<file path="config.mk">
export PLATFORM = asap7
export DESIGN_NAME = nibble_serial_tx
export DESIGN_NICKNAME = d
export VERILOG_FILES = /design/src/rtl/nibble_serial_tx_pkg.sv /design/src/rtl/nibble_serial_tx_bit_timer.sv /design/src/rtl/nibble_serial_tx.sv
export SDC_FILE = /design/constraint.sdc
export NUM_CORES = 1
export LEC_CHECK = 0
export BUFFER_PORTS_ARGS = -buffer_cell BUFx4_ASAP7_75t_R
export CAP_MARGIN = 20
export CORE_AREA = 2.5 2.5 7.6 9
export CORNER = TC
export CTS_BUF_LIST = BUFx4_ASAP7_75t_R
export CTS_CLUSTER_DIAMETER = 50
export DETAILED_ROUTE_END_ITERATION = 12
export DIE_AREA = 0 0 10.1 11.5
export GPL_TIMING_DRIVEN = 0
export PLACE_DENSITY = 0.76
export SETUP_SLACK_MARGIN = 20.0
export SYNTH_ARGS = -nofsm -noshare
export SYNTH_HDL_FRONTEND = slang
export SYNTH_HIERARCHICAL = 1
export SYNTH_MINIMUM_KEEP_SIZE = 0
export SYNTH_SLANG_ARGS = --single-unit
</file>
<file path="constraint.sdc">
# times in ps, capacitances in fF
create_clock -name CLK -period 470 [get_ports CLK]
set_input_delay 23.5 -clock CLK [delete_from_list [all_inputs] [get_ports CLK]]
set_output_delay 23.5 -clock CLK [all_outputs]
set_load 2 [all_outputs]
</file>
<file path="src/rtl/nibble_serial_tx_pkg.sv">
// Shared definitions for the nibble serial link: FSM state encodings and line levels.
// The matching receiver imports the same package so both ends agree on encodings.
package nibble_serial_tx_pkg;

  // Frame phases; the encodings are fixed so the receiver can decode them identically.
  typedef enum logic [2:0] {
    StIdle   = 3'd0,
    StStart  = 3'd1,
    StData   = 3'd2,
    StParity = 3'd3,
    StStop   = 3'd4
  } tx_state_e;

  // Level the serial line rests at between frames (also the stop-bit level).
  localparam logic LineIdle  = 1'b1;
  localparam logic LineStart = 1'b0;

endpackage

</file>
<file path="src/rtl/nibble_serial_tx_bit_timer.sv">
// Bit-period timer: counts enabled cycles 0..CLKS_PER_BIT-1 and flags the last one.
module nibble_serial_tx_bit_timer #(
  parameter int unsigned CLKS_PER_BIT = 16
) (
  input  logic CLK,
  input  logic RST,
  input  logic Ce,
  input  logic clr,
  output logic tick
);

  // A 1-cycle bit period still needs a one-bit counter that simply stays at zero.
  localparam int unsigned CntW = (CLKS_PER_BIT > 1) ? $clog2(CLKS_PER_BIT) : 1;
  localparam logic [CntW-1:0] CntLast = CntW'(CLKS_PER_BIT - 1);

  logic [CntW-1:0] cnt_q, cnt_d;
  logic            at_last;

  assign at_last = (cnt_q == CntLast);
  // Only an enabled cycle can finish a bit period.
  assign tick    = Ce & at_last;

  // Next count: hold at zero while cleared, wrap after the last cycle of the period.
  always_comb begin
    cnt_d = cnt_q;
    if (clr || at_last) begin
      cnt_d = '0;
    end else begin
      cnt_d = cnt_q + CntW'(1);
    end
  end

  // Counter register, frozen when Ce is low; reset wins over Ce.
  always_ff @(posedge CLK) begin
    if (!RST) begin
      cnt_q <= '0;
    end else if (Ce) begin
      cnt_q <= cnt_d;
    end
  end

endmodule

</file>
<file path="src/rtl/nibble_serial_tx.sv">
// Serial transmitter: start(0), DATA_W bits LSB-first, optional even parity, stop(1).
module nibble_serial_tx
  import nibble_serial_tx_pkg::*;
#(
  parameter int unsigned DATA_W       = 4,
  parameter int unsigned CLKS_PER_BIT = 16,
  parameter int unsigned PARITY_EN    = 0
) (
  input  logic              CLK,
  input  logic              RST,
  input  logic              Ce,
  input  logic [DATA_W-1:0] Din,
  input  logic              Load,
  output logic              Ready,
  output logic              TxD,
  output logic              Busy,
  output logic              Done
);

  localparam int unsigned BitCntW = $clog2(DATA_W + 1);
  localparam logic [BitCntW-1:0] BitLast = BitCntW'(DATA_W - 1);

  tx_state_e           state_q, state_d;
  logic [DATA_W-1:0]   shift_q, shift_d;
  logic [BitCntW-1:0]  bit_cnt_q, bit_cnt_d;
  logic                parity_q, parity_d;
  logic                txd_q, txd_d;
  logic                busy_q, busy_d;
  logic                done_q, done_d;
  logic                tick;
  logic                timer_clr;
  logic                accept;

  assign Ready     = (state_q == StIdle);
  assign accept    = Load & Ready & Ce;
  // Keep the period counter at zero while idle so START gets a full period.
  assign timer_clr = (state_q == StIdle);

  assign TxD  = txd_q;
  assign Busy = busy_q;
  assign Done = done_q;

  nibble_serial_tx_bit_timer #(
    .CLKS_PER_BIT(CLKS_PER_BIT)
  ) u_bit_timer (
    .CLK (CLK),
    .RST (RST),
    .Ce  (Ce),
    .clr (timer_clr),
    .tick(tick)
  );

  // Next-state and output decode; TxD is loaded with the level of the bit being entered.
  always_comb begin
    state_d   = state_q;
    shift_d   = shift_q;
    bit_cnt_d = bit_cnt_q;
    parity_d  = parity_q;
    txd_d     = txd_q;
    busy_d    = busy_q;
    done_d    = 1'b0;

    unique case (state_q)
      StIdle: begin
        if (accept) begin
          state_d   = StStart;
          shift_d   = Din;
          parity_d  = ^Din;
          bit_cnt_d = '0;
          txd_d     = LineStart;
          busy_d    = 1'b1;
        end
      end
      StStart: begin
        if (tick) begin
          state_d = StData;
          txd_d   = shift_q[0];
          shift_d = shift_q >> 1;
        end
      end
      StData: begin
        if (tick) begin
          if (bit_cnt_q == BitLast) begin
            bit_cnt_d = '0;
            if (PARITY_EN != 0) begin
              state_d = StParity;
              txd_d   = parity_q;
            end else begin
              state_d = StStop;
              txd_d   = LineIdle;
            end
          end else begin
            bit_cnt_d = bit_cnt_q + 1'b1;
            txd_d     = shift_q[0];
            shift_d   = shift_q >> 1;
          end
        end
      end
      StParity: begin
        if (tick) begin
          state_d = StStop;
          txd_d   = LineIdle;
        end
      end
      StStop: begin
        if (tick) begin
          state_d = StIdle;
          txd_d   = LineIdle;
          busy_d  = 1'b0;
          done_d  = 1'b1;
        end
      end
      default: begin
        state_d = StIdle;
        txd_d   = LineIdle;
        busy_d  = 1'b0;
      end
    endcase
  end

  // State and datapath registers; Ce low freezes everything, reset ignores Ce.
  always_ff @(posedge CLK) begin
    if (!RST) begin
      state_q   <= StIdle;
      shift_q   <= '0;
      bit_cnt_q <= '0;
      parity_q  <= 1'b0;
      txd_q     <= LineIdle;
      busy_q    <= 1'b0;
      done_q    <= 1'b0;
    end else if (Ce) begin
      state_q   <= state_d;
      shift_q   <= shift_d;
      bit_cnt_q <= bit_cnt_d;
      parity_q  <= parity_d;
      txd_q     <= txd_d;
      busy_q    <= busy_d;
      done_q    <= done_d;
    end
  end

endmodule

</file>
<file path="asap7_excerpts/config.mk">
# From asap7/config.mk (excerpt)
# A value set with ?= is a default, which the design's own settings replace.
export DONT_USE_CELLS          = *x1p*_ASAP7* *xp*_ASAP7*
export DONT_USE_CELLS          += SDF* ICG*
export MIN_ROUTING_LAYER       ?= M2
export MIN_CLK_ROUTING_LAYER   ?= M4
export MAX_ROUTING_LAYER       ?= M7
</file>
<file path="asap7_excerpts/tech.lef">
# From asap7/lef/asap7_tech_1x_201209.lef (excerpt)
LAYER M1
  TYPE ROUTING ;
  DIRECTION VERTICAL ;
  PITCH 0.036 ;
  WIDTH 0.018 ;
END M1
LAYER M2
  TYPE ROUTING ;
  DIRECTION HORIZONTAL ;
  WIDTH 0.018 ;
  PITCH 0.045 0.036 ;
END M2
LAYER M3
  TYPE ROUTING ;
  DIRECTION VERTICAL ;
  PITCH 0.036 ;
  WIDTH 0.018 ;
END M3
LAYER M4
  TYPE ROUTING ;
  DIRECTION HORIZONTAL ;
  PITCH 0.048 ;
  WIDTH 0.024 ;
END M4
LAYER M5
  TYPE ROUTING ;
  DIRECTION VERTICAL ;
  PITCH 0.048 ;
  WIDTH 0.024 ;
END M5
LAYER M6
  TYPE ROUTING ;
  DIRECTION HORIZONTAL ;
  PITCH 0.064 ;
  WIDTH 0.032 ;
END M6
LAYER M7
  TYPE ROUTING ;
  DIRECTION VERTICAL ;
  PITCH 0.064 ;
  WIDTH 0.032 ;
  TYPE ROUTING ;
  DIRECTION VERTICAL ;
END M7
# From asap7/lef/asap7sc7p5t_28_R_1x_220121a.lef (excerpt)
SITE asap7sc7p5t
  CLASS CORE ;
  SIZE 0.054 BY 0.270 ;
END asap7sc7p5t
</file>
<file path="asap7_excerpts/setRC.tcl">
# From asap7/setRC.tcl (excerpt)
# Resistance in kohm and capacitance in fF, per um of wire. Final timing uses extracted values instead.
set_layer_rc -layer M2 -resistance 4.62311E-02 -capacitance 1.84542E-01
set_layer_rc -layer M3 -resistance 3.63251E-02 -capacitance 1.53955E-01
set_layer_rc -layer M4 -resistance 2.03083E-02 -capacitance 1.89434E-01
set_layer_rc -layer M5 -resistance 1.93005E-02 -capacitance 1.71593E-01
set_layer_rc -layer M6 -resistance 1.18619E-02 -capacitance 1.76146E-01
set_layer_rc -layer M7 -resistance 1.25311E-02 -capacitance 1.47030E-01
set_wire_rc -signal -resistance 3.23151E-02 -capacitance 1.73323E-01
set_wire_rc -clock -resistance 5.13971E-02 -capacitance 1.44549E-01
</file>
<file path="asap7_excerpts/cells.lib">
/* An excerpt, not the whole library; the values are those that the flow read. Cells: for some kinds
   of gate, the type with the most total area after synthesis (run 1). It also covers part of the
   worst setup path after synthesis (run 1). Delay tables are given for some arcs of that path, cut
   to the rows and columns near its slews and loads. Where several tables fit an arc's edges, the
   slowest sets its delay; tables that set no delay on this path are left out. All files have the
   units and conditions of the first. Everything else is left out. */
/* asap7/lib/NLDM/asap7sc7p5t_AO_RVT_TT_nldm_211120.lib.gz */
library (asap7sc7p5t_AO_RVT_TT_nldm_211120) {
  delay_model : table_lookup;
  capacitive_load_unit (1,ff);
  leakage_power_unit : "1pW";
  time_unit : "1ps";
  voltage_unit : "1V";
  nom_temperature : 25;
  nom_voltage : 0.7;
  operating_conditions (PVT_0P7V_25C) {
    process : 1;
    temperature : 25;
    voltage : 0.7;
  }
  lu_table_template (delay_template_7x7_x1) {
    variable_1 : input_net_transition;
    variable_2 : total_output_net_capacitance;
  }
  cell (AO31x2_ASAP7_75t_R) {
    area : 0.23328;
    leakage_power () {
      value : 216.797;
    }
    pin (Y) {
      direction : output;
      function : "(A1 * A2 * A3) + (B)";
      max_capacitance : 92.16;
    }
    pin (A1) {
      direction : input;
      capacitance : 1.10756;
    }
    pin (A2) {
      direction : input;
      capacitance : 1.03094;
    }
    pin (A3) {
      direction : input;
      capacitance : 1.02065;
    }
    pin (B) {
      direction : input;
      capacitance : 0.911775;
    }
  }
  cell (AOI21x1_ASAP7_75t_R) {
    area : 0.11664;
    pin (Y) {
      direction : output;
      function : "(!A1 * !B) + (!A2 * !B)";
      max_capacitance : 23.04;
      timing () {
        related_pin : "B";
        timing_sense : negative_unate;
        timing_type : combinational;
        when : "(A1 * !A2)";
        cell_rise (delay_template_7x7_x1) {
          index_1 ("10, 20");
          index_2 ("0.36, 0.72");
          values ( \
            "10.3047, 11.7541", \
            "13.0771, 14.8806" \
          );
        }
      }
    }
    pin (A1) {
      direction : input;
      capacitance : 1.11252;
    }
    pin (A2) {
      direction : input;
      capacitance : 0.963289;
    }
    pin (B) {
      direction : input;
      capacitance : 1.13437;
    }
  }
}
/* asap7/lib/NLDM/asap7sc7p5t_INVBUF_RVT_TT_nldm_220122.lib.gz */
library (asap7sc7p5t_INVBUF_RVT_TT_nldm_211120) {
  lu_table_template (delay_template_7x7_x1) {
    variable_1 : input_net_transition;
    variable_2 : total_output_net_capacitance;
  }
  cell (BUFx2_ASAP7_75t_R) {
    area : 0.0729;
    pin (Y) {
      direction : output;
      function : "A";
      max_capacitance : 92.16;
      timing () {
        related_pin : "A";
        timing_sense : positive_unate;
        timing_type : combinational;
        cell_rise (delay_template_7x7_x1) {
          index_1 ("5, 10, 20");
          index_2 ("2.88, 5.76");
          values ( \
            "20.4947, 26.5415", \
            "22.2233, 28.3809", \
            "25.515, 31.5351" \
          );
        }
      }
    }
    pin (A) {
      direction : input;
      capacitance : 0.534279;
    }
  }
  cell (INVx1_ASAP7_75t_R) {
    area : 0.04374;
    leakage_power () {
      value : 51.1588;
    }
    pin (Y) {
      direction : output;
      function : "!A";
      max_capacitance : 46.08;
      timing () {
        related_pin : "A";
        timing_sense : negative_unate;
        timing_type : combinational;
        cell_fall (delay_template_7x7_x1) {
          index_1 ("20, 40, 80");
          index_2 ("1.44, 2.88");
          values ( \
            "13.3743, 18.4017", \
            "17.8226, 24.5832", \
            "23.7179, 33.1966" \
          );
        }
      }
    }
    pin (A) {
      direction : input;
      capacitance : 0.619928;
    }
  }
}
/* asap7/lib/NLDM/asap7sc7p5t_OA_RVT_TT_nldm_211120.lib.gz */
library (asap7sc7p5t_OA_RVT_TT_nldm_211120) {
  cell (OA21x2_ASAP7_75t_R) {
    area : 0.10206;
    leakage_power () {
      value : 177.822;
    }
    pin (Y) {
      direction : output;
      function : "(A1 * B) + (A2 * B)";
      max_capacitance : 92.16;
    }
    pin (A1) {
      direction : input;
      capacitance : 0.554684;
    }
    pin (A2) {
      direction : input;
      capacitance : 0.584891;
    }
    pin (B) {
      direction : input;
      capacitance : 0.572654;
    }
  }
}
/* asap7/lib/NLDM/asap7sc7p5t_SEQ_RVT_TT_nldm_220123.lib */
library (asap7sc7p5t_SEQ_RVT_TT_nldm_220123) {
  lu_table_template (delay_template_7x7) {
    variable_1 : input_net_transition;
    variable_2 : total_output_net_capacitance;
  }
  cell (DFFHQNx1_ASAP7_75t_R) {
    area : 0.2916;
    leakage_power () {
      value : 229.737;
    }
    pin (QN) {
      direction : output;
      function : "IQN";
      max_capacitance : 46.08;
      timing () {
        related_pin : "CLK";
        timing_sense : non_unate;
        timing_type : rising_edge;
        cell_fall (delay_template_7x7) {
          index_1 ("5, 10");
          index_2 ("2.88, 5.76");
          values ( \
            "58.9449, 71.3712", \
            "60.6831, 73.1098" \
          );
        }
      }
    }
    pin (CLK) {
      direction : input;
      capacitance : 0.474736;
    }
    pin (D) {
      direction : input;
      capacitance : 0.558822;
    }
    ff (IQN,IQNN) {
      clocked_on : "CLK";
      next_state : "!D";
    }
  }
}
/* asap7/lib/NLDM/asap7sc7p5t_SIMPLE_RVT_TT_nldm_211120.lib.gz */
library (asap7sc7p5t_SIMPLE_RVT_TT_nldm_211120) {
  lu_table_template (delay_template_7x7_x1) {
    variable_1 : input_net_transition;
    variable_2 : total_output_net_capacitance;
  }
  cell (OR4x1_ASAP7_75t_R) {
    area : 0.10206;
    pin (Y) {
      direction : output;
      function : "(A) + (B) + (C) + (D)";
      max_capacitance : 46.08;
      timing () {
        related_pin : "A";
        timing_sense : positive_unate;
        timing_type : combinational;
        cell_fall (delay_template_7x7_x1) {
          index_1 ("20, 40, 80");
          index_2 ("0.72, 1.44, 2.88, 5.76");
          values ( \
            "34.8746, 38.9533, 45.5377, 56.5837", \
            "40.6072, 44.657, 51.1899, 62.2446", \
            "49.3428, 53.5045, 60.4767, 71.8602" \
          );
        }
      }
    }
    pin (A) {
      direction : input;
      capacitance : 0.596175;
    }
    pin (B) {
      direction : input;
      capacitance : 0.551855;
    }
    pin (C) {
      direction : input;
      capacitance : 0.547777;
    }
    pin (D) {
      direction : input;
      capacitance : 0.567232;
    }
  }
}
</file>
# Word-level counts from Yosys, hierarchy flattened
# Cells that the tools add are included.
# word_totals
rom_bits	0
register_bits	17
output_inout_bits	4
word_cells	66
latch_bits	0
memories	0
in_bits	8
ram_bits	0
# classes
reduce_logical	11
n_addsub	2
eq_ne	14
bitwise_logic	4
mul	0
mux	28
shift	0
n_div	0
magnitude_cmp	0
# op_table
operator	n
2-to-1 mux 3 bit	9
2-to-1 mux 4 bit	5
one-hot mux 3 bit (5 select lines)	1
inequality test 2 bit (second input constant)	6
one-hot mux 4 bit (3 select lines)	1
== test 3 x 2 -> 1 bit (second input constant)	3
2-to-1 mux 1 bit	9
AND reduction 4 bit	2
AND reduction 7 bit	1
one-hot mux 3 bit (2 select lines)	1
AND reduction 6 bit	1
AND reduction 5 bit	1
adder 4 x 1 -> 4 bit (second input constant)	1
== test 4 bit (second input constant)	1
inequality test 2 x 1 -> 1 bit (second input constant)	2
one-hot mux 1 bit (4 select lines)	1
adder 3 x 1 -> 3 bit (second input constant)	1
bitwise AND 1 bit	3
== test 3 x 1 -> 1 bit (second input constant)	1
== test 3 bit (second input constant)	1
zero test 3 bit	1
one-hot mux 1 bit (3 select lines)	1
nonzero test 3 bit	1
OR reduction 3 bit	1
4 further kinds	4

# Depth between registers and ports, before layout
# Gate-level depths: netlist (run 1).
# logic_depth
ltp_word	5
depth_mapped	8
mapped_depth_nobuf	7

# Modules after synthesis
# Netlist (run 1), hierarchy kept.
# modules_own_cells
mod	instances	area_per_inst_um2	cells_each	seq_area_each_um2
nibble_serial_tx	1	13.647	108	3.791
nibble_serial_tx_bit_timer	1	2.916	23	1.166

# Least setup slack after synthesis (run 1)
# No wires, ideal clock.
# synth_timing
path_type	flip-flop to flip-flop
start	register u_bit_timer.cnt_q[0]
end	register txd_q, in the netlist TxD
t_arrival_ps	254.0
stages_incl_launch_ff	8
t_required_ps	449.3
setup_ps	20.7
setup_slack_ps	195.3
n_path_buf	1
synth_period_minus_slack_ps	274.7
cell_sequence	DFFHQNx1 OR4x1 NOR2x1 BUFx2 INVx1 OA211x2 OA211x2 AOI21x1
# synth_between
elab_chain_cells	4
word_cells_on_any_way	6
classes_between	eq/ne: 4; bitwise: 1; reduce/logical: 1
# synth_lines
item	line_no	rtl
from (decl)	nibble_serial_tx_bit_timer.sv:16	logic [CntW-1:0] cnt_q, cnt_d;
from (signal assigned)	nibble_serial_tx_bit_timer.sv:38	cnt_q <= cnt_d;
== test 4 bit *	nibble_serial_tx_bit_timer.sv:19	assign at_last = (cnt_q == CntLast);
bitwise AND 1 bit *	nibble_serial_tx_bit_timer.sv:21	assign tick = Ce & at_last;
via tick	nibble_serial_tx.sv:30	logic tick;
inequality test 2 x 1 -> 1 bit (no line) or inequality test 2 bit (tied branches)	-	
AND reduction 5 bit (no line) *	-	
to (signal assigned)	nibble_serial_tx.sv:128	txd_q <= LineIdle;
to (signal assigned)	nibble_serial_tx.sv:136	txd_q <= txd_d;
to (decl)	nibble_serial_tx.sv:27	logic txd_q, txd_d;
# Mark *: on every way through the listed nets, which the timed path passes. The rest lies on a longest branch.
# A chain may end at the register's enable or synchronous reset.

# Worst setup path in the final report (run 1)
# Same ends and word-level chain as after synthesis.

# The excerpt's cells in the synthesized netlist (run 1)
# synth_cell_usage
cell	n	total_area_um2
DFFHQNx1	17	4.957
OA21x2	13	1.327
AO31x2	4	0.933
INVx1	21	0.919
AOI21x1	4	0.467
BUFx2	3	0.219
OR4x1	1	0.102
types not in the excerpt (19)	68	7.640
total	131	16.563

# Cell delays on the worst setup path before layout (run 1)
# No wires, ideal clock.
# synth_launch
path_type	flip-flop to flip-flop
launch_clock_arrival_ps	0.0
# synth_arcs
cell	arc	edge_in_out	input_transition_ps	fanout	load_cap_fF	arc_delay_ps	out_arrival_ps
DFFHQNx1	CLK to QN	rise to fall	0.0	5	3.80	61.2	61.2
OR4x1	A to Y	fall to fall	40.8	2	1.98	47.3	108.5
NOR2x1	B to Y	fall to rise	23.0	1	0.53	11.8	120.3
BUFx2	A to Y	rise to rise	13.7	9	5.25	28.5	148.8
INVx1	A to Y	rise to fall	26.8	3	2.12	17.5	166.3
OA211x2	A2 to Y	fall to fall	20.1	4	3.20	40.5	206.8
OA211x2	A1 to Y	fall to fall	21.6	1	1.13	34.8	241.6
AOI21x1	B to Y	fall to rise	14.5	1	0.56	12.5	254.0
# synth_capture
t_arrival_ps	254.0
t_required_ps	449.3
setup_slack_ps	195.3

==> metrics list, run 1 <==
* Result of the run: finished, final reports clean
- Total Negative Setup Slacks: 0 ps
- Mean post-synth cell area: approximately 0.13 um^2
- Floorplan Core Area: 31.2 um^2
* Final hold viol count: 0
- Worst-case clock skew: 3.24 ps
- Counting buffers and inverters, the worst setup path is 7 cells deep.
- Overall power consumption after layout is estimated at a little over 0.1 mW.
- Hold-fix buffer count after cts: 0
- Minimum setup slack among reg-to-reg paths: 185 ps
- Number of library cell types mapped by synthesis: 26
- Critical Setup Path Class: reg -> reg
- CP max FO: 9
* DIE WIDTH: about 10 um
- Data arrives at the worst endpoint at 327 ps.
- Most common cell after layout, fill and taps aside: INVx1_ASAP7_75t_R
- For this configuration, the core starts out at a cell density of a little over half.
- Slew at the pin closest to its max-slew limit: roughly 64 ps
* Via count of the first global-routing pass: 1114
- Delay of the slowest cell on the worst path: 70 ps
* HPWL after detailed placement: 232 um
- The floorplan has 23 rows.
- Dividing the detail-routed wire length by the instance count gives roughly 1.6 um.
- In this run, the number of DRC markers left after iteration 0 of detailed routing was 36.
- Final worst path period share: slightly above 60%
- For this run, the total global-route usage over all layers was measured as 3.29%.
- Placed cells: 188
- The max-slew violation total from the final report came to 0.
- Critical Path Most Common Cell: OA211x2_ASAP7_75t_R
- Yosys synthesis warning count: 33
- The slowest stage of the critical path is the DFFHQNx1_ASAP7_75t_R cell.
- Together, buffers and inverters on the worst path number 2.
- Kind of cell adding the most delay to the critical path: compound AO/OA/AOI/OAI gates
* Number of antenna repair diodes: 0
- The most used flip-flop cell after synthesis is DFFHQNx1_ASAP7_75t_R.
* Total gr overflow: 0
* Max-cap violations: 0
* CTS-repair resized insts: 0
* Mapped Area: 16.6 um^2
- In the routed design, unresolved DRC markers number 0.
- GP Congestion: 0.474
- 12 I/O pins were placed.
- When the netlist entered floorplanning its net count stood at 139.
- The worst setup path is captured at a flip-flop.
- STA classifies the critical path startpoint as a flip-flop.
* Buffers from clock root to sink, at most: 2
- After clock tree synthesis, the clock-pin slew on the worst setup and hold paths is 22 ps.
* Clock tree from TritonCTS: done
- Hold Crit Endpoint: u_bit_timer/cnt_q[1]$_SDFFE_PN0P_
* Count of nets after finishing: around 160
* First element of the critical path: u_bit_timer/cnt_q[0]$_SDFFE_PN0P_
- Entering global routing, the biggest net connects 14 pins.
- Summing the areas of all and, or, nand and nor instances in the mapped netlist gives 23.4% of the synthesized area.
* CP required: 512 ps
- Via count: about 1200
- Hold Path Stages: 2
- IR analysis of the VDD net gives a maximum drop of between 3000 and 4000 uV.
* Fraction of final layout cells sized beyond drive strength 1: 41.8%
- Final setup violation count: 0
- In this run the most critical hold path is launched from RST.
- Number of port buffers: 11
- Power Density: 5290 mW/mm^2
- After synthesis, the largest family of logic cells by area is compound AO/OA/AOI/OAI gates.
- Clock tree root driver cell: BUFx4_ASAP7_75t_R
- The detail route stage leaves a number of antenna-violating nets equal to 0.
- Post-layout utilization of the core: 62.2%
- Summing the areas of all compound-gate instances in the mapped netlist gives between 30% and 40% of the synthesized area.
- The worst pin sits at a relative slew slack of 80.1%.
- Counting cells, the worst reg-to-reg path comes to 7.
- The min-delay analysis places its worst path in the category in -> reg.
- Async set-reset flop share out of synthesis: 0%
- In the layout the commonest cells are INVx1_ASAP7_75t_R, DFFHQNx1_ASAP7_75t_R, BUFx4_ASAP7_75t_R.
* Timing-limited maximum frequency: 3510 MHz
* Proportion of synthesized chip area in sequential cells: 29.9%
- Post-route insts no fill: between 150 and 200
- Static power due to leakage: ~17 nW
* Die ar.: approximately 120 um^2
- Of the total synthesized cell area, the portion taken by full adders, half adders and majority gates is 0%.
* Reg-to-reg critical path endpoint: TxD$_SDFFE_PN1P_
- Launching point of the worst reg2reg path: u_bit_timer/cnt_q[0]$_SDFFE_PN0P_
- Synthesized netlist cell count: 131
* Number of iterations in the first detailed-routing pass: 3
- In the routed layout, each cell is associated on average with a via count of 6.09.
- Die outline height: between 10 and 15 um
- Number of buffers created by CTS: 3
- Once the clock tree was built, the setup fixing pass inserted 0 buffers.
- The worst path in the final design needs a cycle of 285 ps, including I/O delays and setup.
- Relative to the synthesized area, the layout overhead comes to 17.1%.
- Critical path, cell by cell: OR4x1 -> NOR2x1 -> BUFx2 -> INVx1 -> OA211x2 -> OA211x2 -> AOI21x1
- Wirelength, routed: 303 um
- For the worst-skew pair, the clock arrives at the later sink with an insertion delay of 52 ps.
* RSZ-0062 raised after global routing: false
* Clk sinks: 17
- After Yosys synthesis, XOR and XNOR cells account for 2.99% of the synthesized area.
- Maximum level of the CTS H-tree: 1
- Global-route wire length before repair: about 510 um
- FF+latch count, synth: 17
- Filler cell count in the final layout: about 170
kinds of logic after synthesis:
logic type                count (synthesis)
AOI/OAI and AO/OA                        44
xor gates and xnor gates                  3
buffers and inverters                    27
DFF                                      17
and+or+nand+nor                          40
routing by layer:
layer | track usage, % | routed length [um] | up-vias | part of all wire, %
M1 | - | - | 487 | -
M2 | 6.92 | 117 | 637 | 39
M3 | 6.61 | 153 | 39 | 50
M4 | 1.48 | 25 | 7 | 8.3
M5 | 0.889 | 6 | 0 | 2.0
M6 | 0 | 0 | 0 | 0
M7 | 0 | 0 | - | 0
cells in the mapped netlist (2+ instances only):
cell type | count | share of area (%)
AND2x2_ASAP7_75t_R | 5 | 2.6
NAND2x1_ASAP7_75t_R | 5 | 2.6
OA21x2_ASAP7_75t_R | 13 | 8.0
AO31x2_ASAP7_75t_R | 4 | 5.6
XOR2x2_ASAP7_75t_R | 2 | 1.9
AND3x1_ASAP7_75t_R | 7 | 3.7
NOR2x1_ASAP7_75t_R | 7 | 3.7
NOR3x1_ASAP7_75t_R | 2 | 1.9
BUFx6f_ASAP7_75t_R | 3 | 2.6
AOI21x1_ASAP7_75t_R | 4 | 2.8
AO21x1_ASAP7_75t_R | 9 | 4.8
AND4x1_ASAP7_75t_R | 7 | 4.3
INVx1_ASAP7_75t_R | 21 | 5.5
DFFHQNx1_ASAP7_75t_R | 17 | 30
OR3x1_ASAP7_75t_R | 2 | 1.1
OA31x2_ASAP7_75t_R | 4 | 5.3
OA211x2_ASAP7_75t_R | 8 | 5.6
BUFx2_ASAP7_75t_R | 3 | 1.3
state kept, by name, summed over array words and instances, names as in the netlist:
register and flops:
Busy 1, Done 1, TxD 1, bit_cnt_q 3
shift_q 4, state_q 3, u_bit_timer/cnt_q 4
worst register-to-register path: stages (launching register included):
cell	delay [ps]
DFFHQNx1_ASAP7_75t_R	70
OR4x1_ASAP7_75t_R	49
NOR2x1_ASAP7_75t_R	12
BUFx2_ASAP7_75t_R	31
INVx1_ASAP7_75t_R	21
OA211x2_ASAP7_75t_R	43
OA211x2_ASAP7_75t_R	36
AOI21x1_ASAP7_75t_R	13
final cells by class:
type / instances / area, um^2 / share of cell area (%)
Clock inverter: 1 / 0.0583 / 0.301
Clock buffer: 3 / 0.306 / 1.58
Inverter: 21 / 0.919 / 4.74
Tap cell: 46 / 1.34 / 6.92
Timing Repair Buffer: 11 / 1.12 / 5.79
Sequential cell: 17 / 4.96 / 25.6
Buffer: 6 / 0.656 / 3.38
Multi-Input combinational cell: 87 / 10.0 / 51.7
stage by stage:
step | hold slack [ps] | cell area (um^2) | setup WS, ps
6_report | 1.64 | 19.4 | 185
5_1_grt | 1.45 | 19.4 | 177
4_1_cts | 1.13 | 19.4 | 186
3_5_place_dp | 60.0 | 19.0 | 181
3_3_place_gp | 59.5 | 19.0 | 183
2_1_floorplan | 26.6 | 16.6 | 195
how the worst max path moves through the flow:
stage                             to  slack (ps)
floorplan           TxD$_SDFFE_PN1P_         195
global placement    TxD$_SDFFE_PN1P_         183
detailed placement  TxD$_SDFFE_PN1P_         181
CTS                 TxD$_SDFFE_PN1P_         186
global route        TxD$_SDFFE_PN1P_         177
finish              TxD$_SDFFE_PN1P_         185
power breakdown:
group          leakage (nW)  switching, mW  internal, mW
Combinational          12.8         0.0137        0.0149
Sequential             3.76        0.00137        0.0458
Clock                 0.409         0.0147        0.0121
Total                  17.0         0.0297        0.0728
(Power assumes the default switching activity.)
==> run 2: changes to the inputs <==
- clock period: 470 -> 285 ps (I/O delays scaled with it)
==> metrics list, run 2 (same netlist as run 1, synthesis figures left out) <==
- Largest net degree at the start of global routing: 14 (unchanged)
- The HPWL after detailed placement is 239 um (+2.8%).
- Number of buffers created by CTS: 3 (unchanged)
- The placer's final routability congestion estimate was 0.482 (+1.8%).
* Static power due to leakage: 17.9 nW (+5.0%)
- Total gr overflow: 0 (unchanged)
* Max-Slew Margin vs Limit: 80.1% (about the same)
- The worst clock skew was 2.34 ps (-0.902 ps).
* Registers with the most flip-flops: shift_q: 4 flops, u_bit_timer/cnt_q: 4 flops
* Critical Path Most Common Cell: OA211x2_ASAP7_75t_R
* Timing-limited maximum frequency: 3880 MHz (+11%)
- The setup TNS is 0 ps (unchanged).
- The endpoint arrival time on the critical path came to 299 ps (-29 ps).
- Hold Path Stages: 3 (+1)
- The die footprint is 116 um^2 (unchanged).
- Hold Crit Endpoint: u_bit_timer/cnt_q[0]$_SDFFE_PN0P_
* Kind of cell adding the most delay to the critical path: compound AO/OA/AOI/OAI gates
- Multi-input combinational cell area: 10.0 um^2 (unchanged)
- Number of port buffers: 11 (unchanged)
- Crit path time final: 257 ps (-27.3 ps)
- The length in cells of the worst reg-to-reg path was 7 (unchanged).
- Filler cell count in the final layout: 178 (+2.3%)
- Most common cell after layout, fill and taps aside: INVx1_ASAP7_75t_R
- Fraction of final layout cells sized beyond drive strength 1: 44.0% (+2.2 points)
- The summed area of non-filler cells in the final layout is 19.8 um^2 (+2.1%).
- The register cell area after layout came to 4.96 um^2 (unchanged).
* Number of iterations in the first detailed-routing pass: 2 (-1)
* Layout overhead on the synthesized area: 19.5%
* Overall global routing resource usage: 3.21% (-0.072 points)
- Detail-routed via count per cell: 6.09 (-0.12%)
- Area of placed instances: 19.1 um^2 (+0.15%)
* Clk sinks: 17 (unchanged)
* Wirelength, routed: 309 um (+2.0%)
* Crit path max-delay cell type: DFFHQNx1_ASAP7_75t_R
- The ratio of final minimum period to clock period was 90.3% (+30 points).
- The first-iteration detailed-routing DRC count was 45 (+25%).
* Power Density: 8760 mW/mm^2 (+66%)
- The worst vdd rail ir drop was 5170 uV (+52%).
* Hold path start: Ce
- Row count: 23 (unchanged)
- The number of antenna diodes is 0 (unchanged).
* Count of nets after finishing: 159 (+2.6%)
- The largest buffer count on any clock path came to 2 (unchanged).
- Latest clock arrival within the worst-skew pair: 51 ps (about the same)
- Type of element capturing the critical path: flip-flop
* Final setup violation count: 0 (unchanged)
- Kind of start point of the critical path: flip-flop
- The post-cts resize count was 0 (unchanged).
- The data required time of the worst path was 326 ps (-186 ps).
- The signal on the critical path passes through OR4x1 -> NOR2x1 -> BUFx3 -> INVx2 -> OA211x2 -> OA211x2 -> AOI21x1.
- Global-route wire length before repair: 503 um (-0.59%)
- The number of routed nets with antenna violations is 0 (unchanged).
- The number of levels the H-tree was split into was 1 (unchanged).
- DRC violations left: 0 (unchanged)
- Launching point of the worst reg2reg path: u_bit_timer/cnt_q[2]$_SDFFE_PN0P_
- Delay of the slowest cell on the worst path: 61 ps (-10 ps)
* Result of the run: finished, final reports clean
* Clock-pin slew on the worst setup and hold paths: 20 ps (-2 ps)
* Total number of cells along the worst setup path: 7 (unchanged)
* CP max FO: 9 (unchanged)
- The buffers plus inverters on the worst setup path came to 2 (unchanged).
- Critical Setup Path Class: reg -> reg
* Slew at the pin closest to its max-slew limit: 63.6 ps (-0.108 ps)
* Routed len/inst: 1.58 um (-0.10%)
- Clock tree from TritonCTS: done
- The cell sitting at the root of the clock tree is a BUFx4_ASAP7_75t_R.
* Final hold viol count: 0 (unchanged)
- Boundary Pins: 12 (unchanged)
- Via count of the first global-routing pass: 1152 (+3.4%)
* Max-slew violations: 0 (unchanged)
* Max-cap violations: 0 (unchanged)
* Die outline height: 11.5 um (unchanged)
- The routed via count is 1193 (+2.0%).
* Initial core utilization: 53.1% (unchanged)
* Reg-to-reg critical path endpoint: TxD$_SDFFE_PN1P_
- Leaving out fill and tap cells, the most frequent cells in the layout are INVx1_ASAP7_75t_R, DFFHQNx1_ASAP7_75t_R, BUFx4_ASAP7_75t_R.
- Setup repair after global routing left no endpoint under its margin.
- The core area is 31.2 um^2 (unchanged).
- Minimum setup slack among reg-to-reg paths: 28 ps (-158 ps)
* Min-Delay Path Class: in -> reg
- The horizontal die dimension was 10.1 um (unchanged).
[run 2: changes by cell type in the layout (fill, tap and decap cells not counted), sizes merged]
cell,delta
BUF,+5
INV,-1
[run 2: worst max-delay path by stage]
stage | startpoint | end | slack (ps)
2_1_floorplan | u_bit_timer/cnt_q[0]$_SDFFE_PN0P_ | TxD$_SDFFE_PN1P_ | 20
3_3_place_gp | u_bit_timer/cnt_q[0]$_SDFFE_PN0P_ | TxD$_SDFFE_PN1P_ | 11
3_5_place_dp | u_bit_timer/cnt_q[0]$_SDFFE_PN0P_ | TxD$_SDFFE_PN1P_ | 8
4_1_cts | u_bit_timer/cnt_q[2]$_SDFFE_PN0P_ | TxD$_SDFFE_PN1P_ | 23
5_1_grt | u_bit_timer/cnt_q[1]$_SDFFE_PN0P_ | TxD$_SDFFE_PN1P_ | 22
6_report | u_bit_timer/cnt_q[2]$_SDFFE_PN0P_ | TxD$_SDFFE_PN1P_ | 28
[run 2: area by class of cell]
type	instances	share of cell area, %
Multi-Input combinational cell	87	50.7
Sequential cell	17	25.0
Timing Repair Buffer	15	7.36
Tap cell	46	6.77
Inverter	21	4.71
Buffer	6	3.39
Clock buffer	4	2.06
[run 2: layer usage]
metal | track usage (%) | routed length (um)
M4 | 1.44 | 25
M3 | 6.84 | 164
M2 | 6.24 | 110
M6 | 0 | 0
M5 | 0.957 | 9
M7 | 0 | 0
[run 2: where the power goes]
part / internal, mW / switching [mW]
Clock: 0.0252 / 0.0225
Sequential: 0.0756 / 0.00197
Combinational: 0.0250 / 0.0231
[run 2: worst register-to-register path, stage by stage (launching register included)]
cell and delay (ps):
DFFHQNx1_ASAP7_75t_R 61, OR4x1_ASAP7_75t_R 46, NOR2x1_ASAP7_75t_R 13, BUFx3_ASAP7_75t_R 27, INVx2_ASAP7_75t_R 13, OA211x2_ASAP7_75t_R 39, OA211x2_ASAP7_75t_R 36, AOI21x1_ASAP7_75t_R 13
[run 2: timing repair]
action                                  4_1_cts  5_1_grt
hold buffers                                  1        0
setup buffers                                 2        1
hold endpoints to repair                      3        0
gates cloned                                  0        0
pin swaps                                     0        1
endpoints found under the setup margin        5        2
[run 2: stage by stage]
step	setup slack [ps]	cells	total power, mW	util (%)	hold slack [ps]
after floorplan	20.4	131	0.118	-	17.3
after global placement	11.0	188	0.127	61.1	50.2
after detailed placement	7.96	188	0.128	61.1	50.6
after CTS	22.9	195	0.174	63.2	9.42
after global routing	21.7	196	0.178	63.5	9.27
final	27.5	196	0.173	63.5	9.78
==> run 3: changes to the inputs <==
- clock period: 285 -> 315 ps (I/O delays scaled with it)
==> metrics list, run 3 (same netlist as run 1, synthesis figures left out) <==
- The worst setup path is of the reg -> reg kind.
* Global-route wire length before repair: 507 um (+0.80%)
* Remaining number of nets flagged by the antenna check after routing: 0 (unchanged)
- Max-cap violations: 0 (unchanged)
- TritonCTS built the clock tree.
- The number of remaining DRC errors came to 0 (unchanged).
- The HPWL after detailed placement was 232 um (-2.7%).
* Placed cells: 188 (unchanged)
- The worst register-to-register path begins at u_bit_timer/cnt_q[0]$_SDFFE_PN0P_.
* Row count: 23 (unchanged)
- The count of buffers from port buffering is 11 (unchanged).
- The ratio of total power to cell area came to 7870 mW/mm^2 (-10%).
* Largest vdd supply drop: 5110 uV (-1.3%)
- Top library cells by usage in the layout, fill and taps aside: INVx1_ASAP7_75t_R, DFFHQNx1_ASAP7_75t_R, BUFx4_ASAP7_75t_R
* Buffers from clock root to sink, at most: 2 (unchanged)
- Overall global routing resource usage: 3.29% (+0.072 points)
- Slew at the pin closest to its max-slew limit: 63.8 ps (+0.116 ps)
- Number of cells traversed by the worst register-to-register path: 7 (unchanged)
- The largest registers in the layout are shift_q: 4 flops, u_bit_timer/cnt_q: 4 flops.
* Largest net degree at the start of global routing: 14 (unchanged)
- The worst-path maximum fanout is 9 (unchanged).
- Maximum level of the CTS H-tree: 1 (unchanged)
- Total Negative Setup Slacks: 0 ps (unchanged)
- The placer's final routability congestion estimate is 0.474 (-1.7%).
- The final critical delay including setup and external delays is 285 ps (+27.2 ps).
- Hold Path Stages: 3 (unchanged)
- Most common cell after layout, fill and taps aside: INVx1_ASAP7_75t_R
- Min-Delay Path Class: in -> reg
- Data arrival time at the worst-slack endpoint: 327 ps (+29 ps)
- The first-iteration detailed-routing DRC count came to 39 (-13%).
* Max-Slew Margin vs Limit: 80.1% (about the same)
- Clock tree root driver cell: BUFx4_ASAP7_75t_R
- The routed via count was 1188 (-0.42%).
* Pre-CTS setup slack: 26.4 ps (+18.4 ps)
* M4 wirelength from detailed routing: 25 um (unchanged)
* Hold path start: Ce
- The data required time of the worst path is 357 ps (+31 ps).
- Initial core utilization: 53.1% (unchanged)
* Worst-case clock skew: 3.46 ps (+1.12 ps)
- Die outline height: 11.5 um (unchanged)
* Routed len/inst: 1.56 um (-1.1%)
* Number of buffers created by CTS: 3 (unchanged)
* Total gr overflow: 0 (unchanged)
- The detailed-route vias per instance is 6.16 (+1.1%).
- DIE WIDTH: 10.1 um (unchanged)
* Max-slew violations: 0 (unchanged)
- The flow ran to the end, and the final reports show no timing, DRC or antenna violations.
* Hold Crit Endpoint: u_bit_timer/cnt_q[0]$_SDFFE_PN0P_
- Clk sinks: 17 (unchanged)
- The number of cells in the finished layout apart from fillers was 193 (-1.5%).
* Fin worst setup slack: 30.3 ps (+2.78 ps)
- Number of iterations in the first detailed-routing pass: 2 (unchanged)
- The hold buffer count at cts is 1 (unchanged).
* Final hold viol count: 0 (unchanged)
- The total routed wire length on the M2 layer was 118 um (+7.3%).
- The total number of nets in the final design came to 156 (-1.9%).
- STA classifies the critical path startpoint as a flip-flop.
- The count of endpoints failing setup in the final report is 0 (unchanged).
- The final routed wirelength across all metal layers is 301 um (-2.6%).
- Via count of the first global-routing pass: 1120 (-2.8%)
- Wire length on M3: 151 um (-7.9%)
- Relative to the synthesized area, the layout overhead comes to 17.5%.
- CTS-repair resized insts: 0 (unchanged)
* Final worst path period share: 90.4% (about the same)
- The layout filler cell count was 174 (-2.2%).
- The leakage power was 17.1 nW (-4.4%).
- The total power of the final layout was 0.153 mW (-12%).
- Clock-pin slew on the worst setup and hold paths: 23 ps (+2 ps)
- The fraction of layout instances using a drive strength above 1 is 42.2% (-1.8 points).
* Type of element capturing the critical path: flip-flop
* Post-CTS Setup Inserts: 0 (-2)
- Number of antenna repair diodes: 0 (unchanged)
- The clock network latency to the later pin of the worst-skew pair is 52 ps (about the same).
- The core area came to 31.2 um^2 (unchanged).
- The setup slack of the most critical reg-to-reg path came to 30 ps (+3 ps).
* Timing-limited maximum frequency: 3510 MHz (-9.6%)
- Setup repair after global routing left no endpoint under its margin.
- Boundary Pins: 12 (unchanged)
* Die ar.: 116 um^2 (unchanged)
* Reg-to-reg critical path endpoint: TxD$_SDFFE_PN1P_
run 3: changes by cell type in the layout (fill, tap and decap cells not counted):
cell / previous run / this run
BUFx2_ASAP7_75t_R: 3 / 4
INVx1_ASAP7_75t_R: 20 / 21
BUFx4_ASAP7_75t_R: 15 / 14
BUFx3_ASAP7_75t_R: 4 / 0
run 3: critical path: stages (launching register included):
cell	delay (ps)
DFFHQNx1_ASAP7_75t_R	70
OR4x1_ASAP7_75t_R	49
NOR2x1_ASAP7_75t_R	12
BUFx2_ASAP7_75t_R	31
INVx1_ASAP7_75t_R	20
OA211x2_ASAP7_75t_R	43
OA211x2_ASAP7_75t_R	35
AOI21x1_ASAP7_75t_R	13
run 3: where the power goes:
part	leakage [nW]	switching, mW	total [mW]	internal [mW]
Clock	0.409	0.0218	0.0399	0.0181
Combinational	12.9	0.0205	0.0429	0.0223
Sequential	3.76	0.00204	0.0704	0.0683
Total	17.1	0.0444	0.153	0.109
run 3: metal layers:
metal	global-route usage (%)	part of all wire, %	up-vias
M1	-	-	489
M2	6.92	39	651
M3	6.64	50	41
M4	1.48	8.3	7
M5	0.855	2.0	0
M6	0	0	0
M7	0	0	-
run 3: worst max-delay path by stage:
stage | to | slack (ps) | from
after global placement | TxD$_SDFFE_PN1P_ | 29 | u_bit_timer/cnt_q[0]$_SDFFE_PN0P_
after global routing | TxD$_SDFFE_PN1P_ | 22 | u_bit_timer/cnt_q[0]$_SDFFE_PN0P_
after floorplan | TxD$_SDFFE_PN1P_ | 40 | u_bit_timer/cnt_q[0]$_SDFFE_PN0P_
after CTS | TxD$_SDFFE_PN1P_ | 31 | u_bit_timer/cnt_q[0]$_SDFFE_PN0P_
after detailed placement | TxD$_SDFFE_PN1P_ | 26 | u_bit_timer/cnt_q[0]$_SDFFE_PN0P_
final | TxD$_SDFFE_PN1P_ | 30 | u_bit_timer/cnt_q[0]$_SDFFE_PN0P_
run 3: final cells by class:
| cell class | instances | area (um^2) | area share (%) |
|---|---|---|---|
| flip-flops and latches | 17 | 4.96 | 25.5 |
| multi-input cells | 87 | 10.0 | 51.5 |
| clock buffers | 3 | 0.306 | 1.57 |
| plain buffers | 6 | 0.656 | 3.37 |
| repair buffers | 12 | 1.20 | 6.14 |
| well taps | 46 | 1.34 | 6.89 |
| clock inverters | 1 | 0.0583 | 0.300 |
| inverters | 21 | 0.919 | 4.72 |
run 3: stage by stage:
stage          cell area (um^2)  utilization, %  hold slack (ps)
2_1_floorplan              16.6               -             18.8
3_3_place_gp               19.0            61.0             51.7
3_5_place_dp               19.0            61.0             52.2
4_1_cts                    19.5            62.4             9.17
5_1_grt                    19.5            62.4             10.9
6_report                   19.5            62.4             9.68
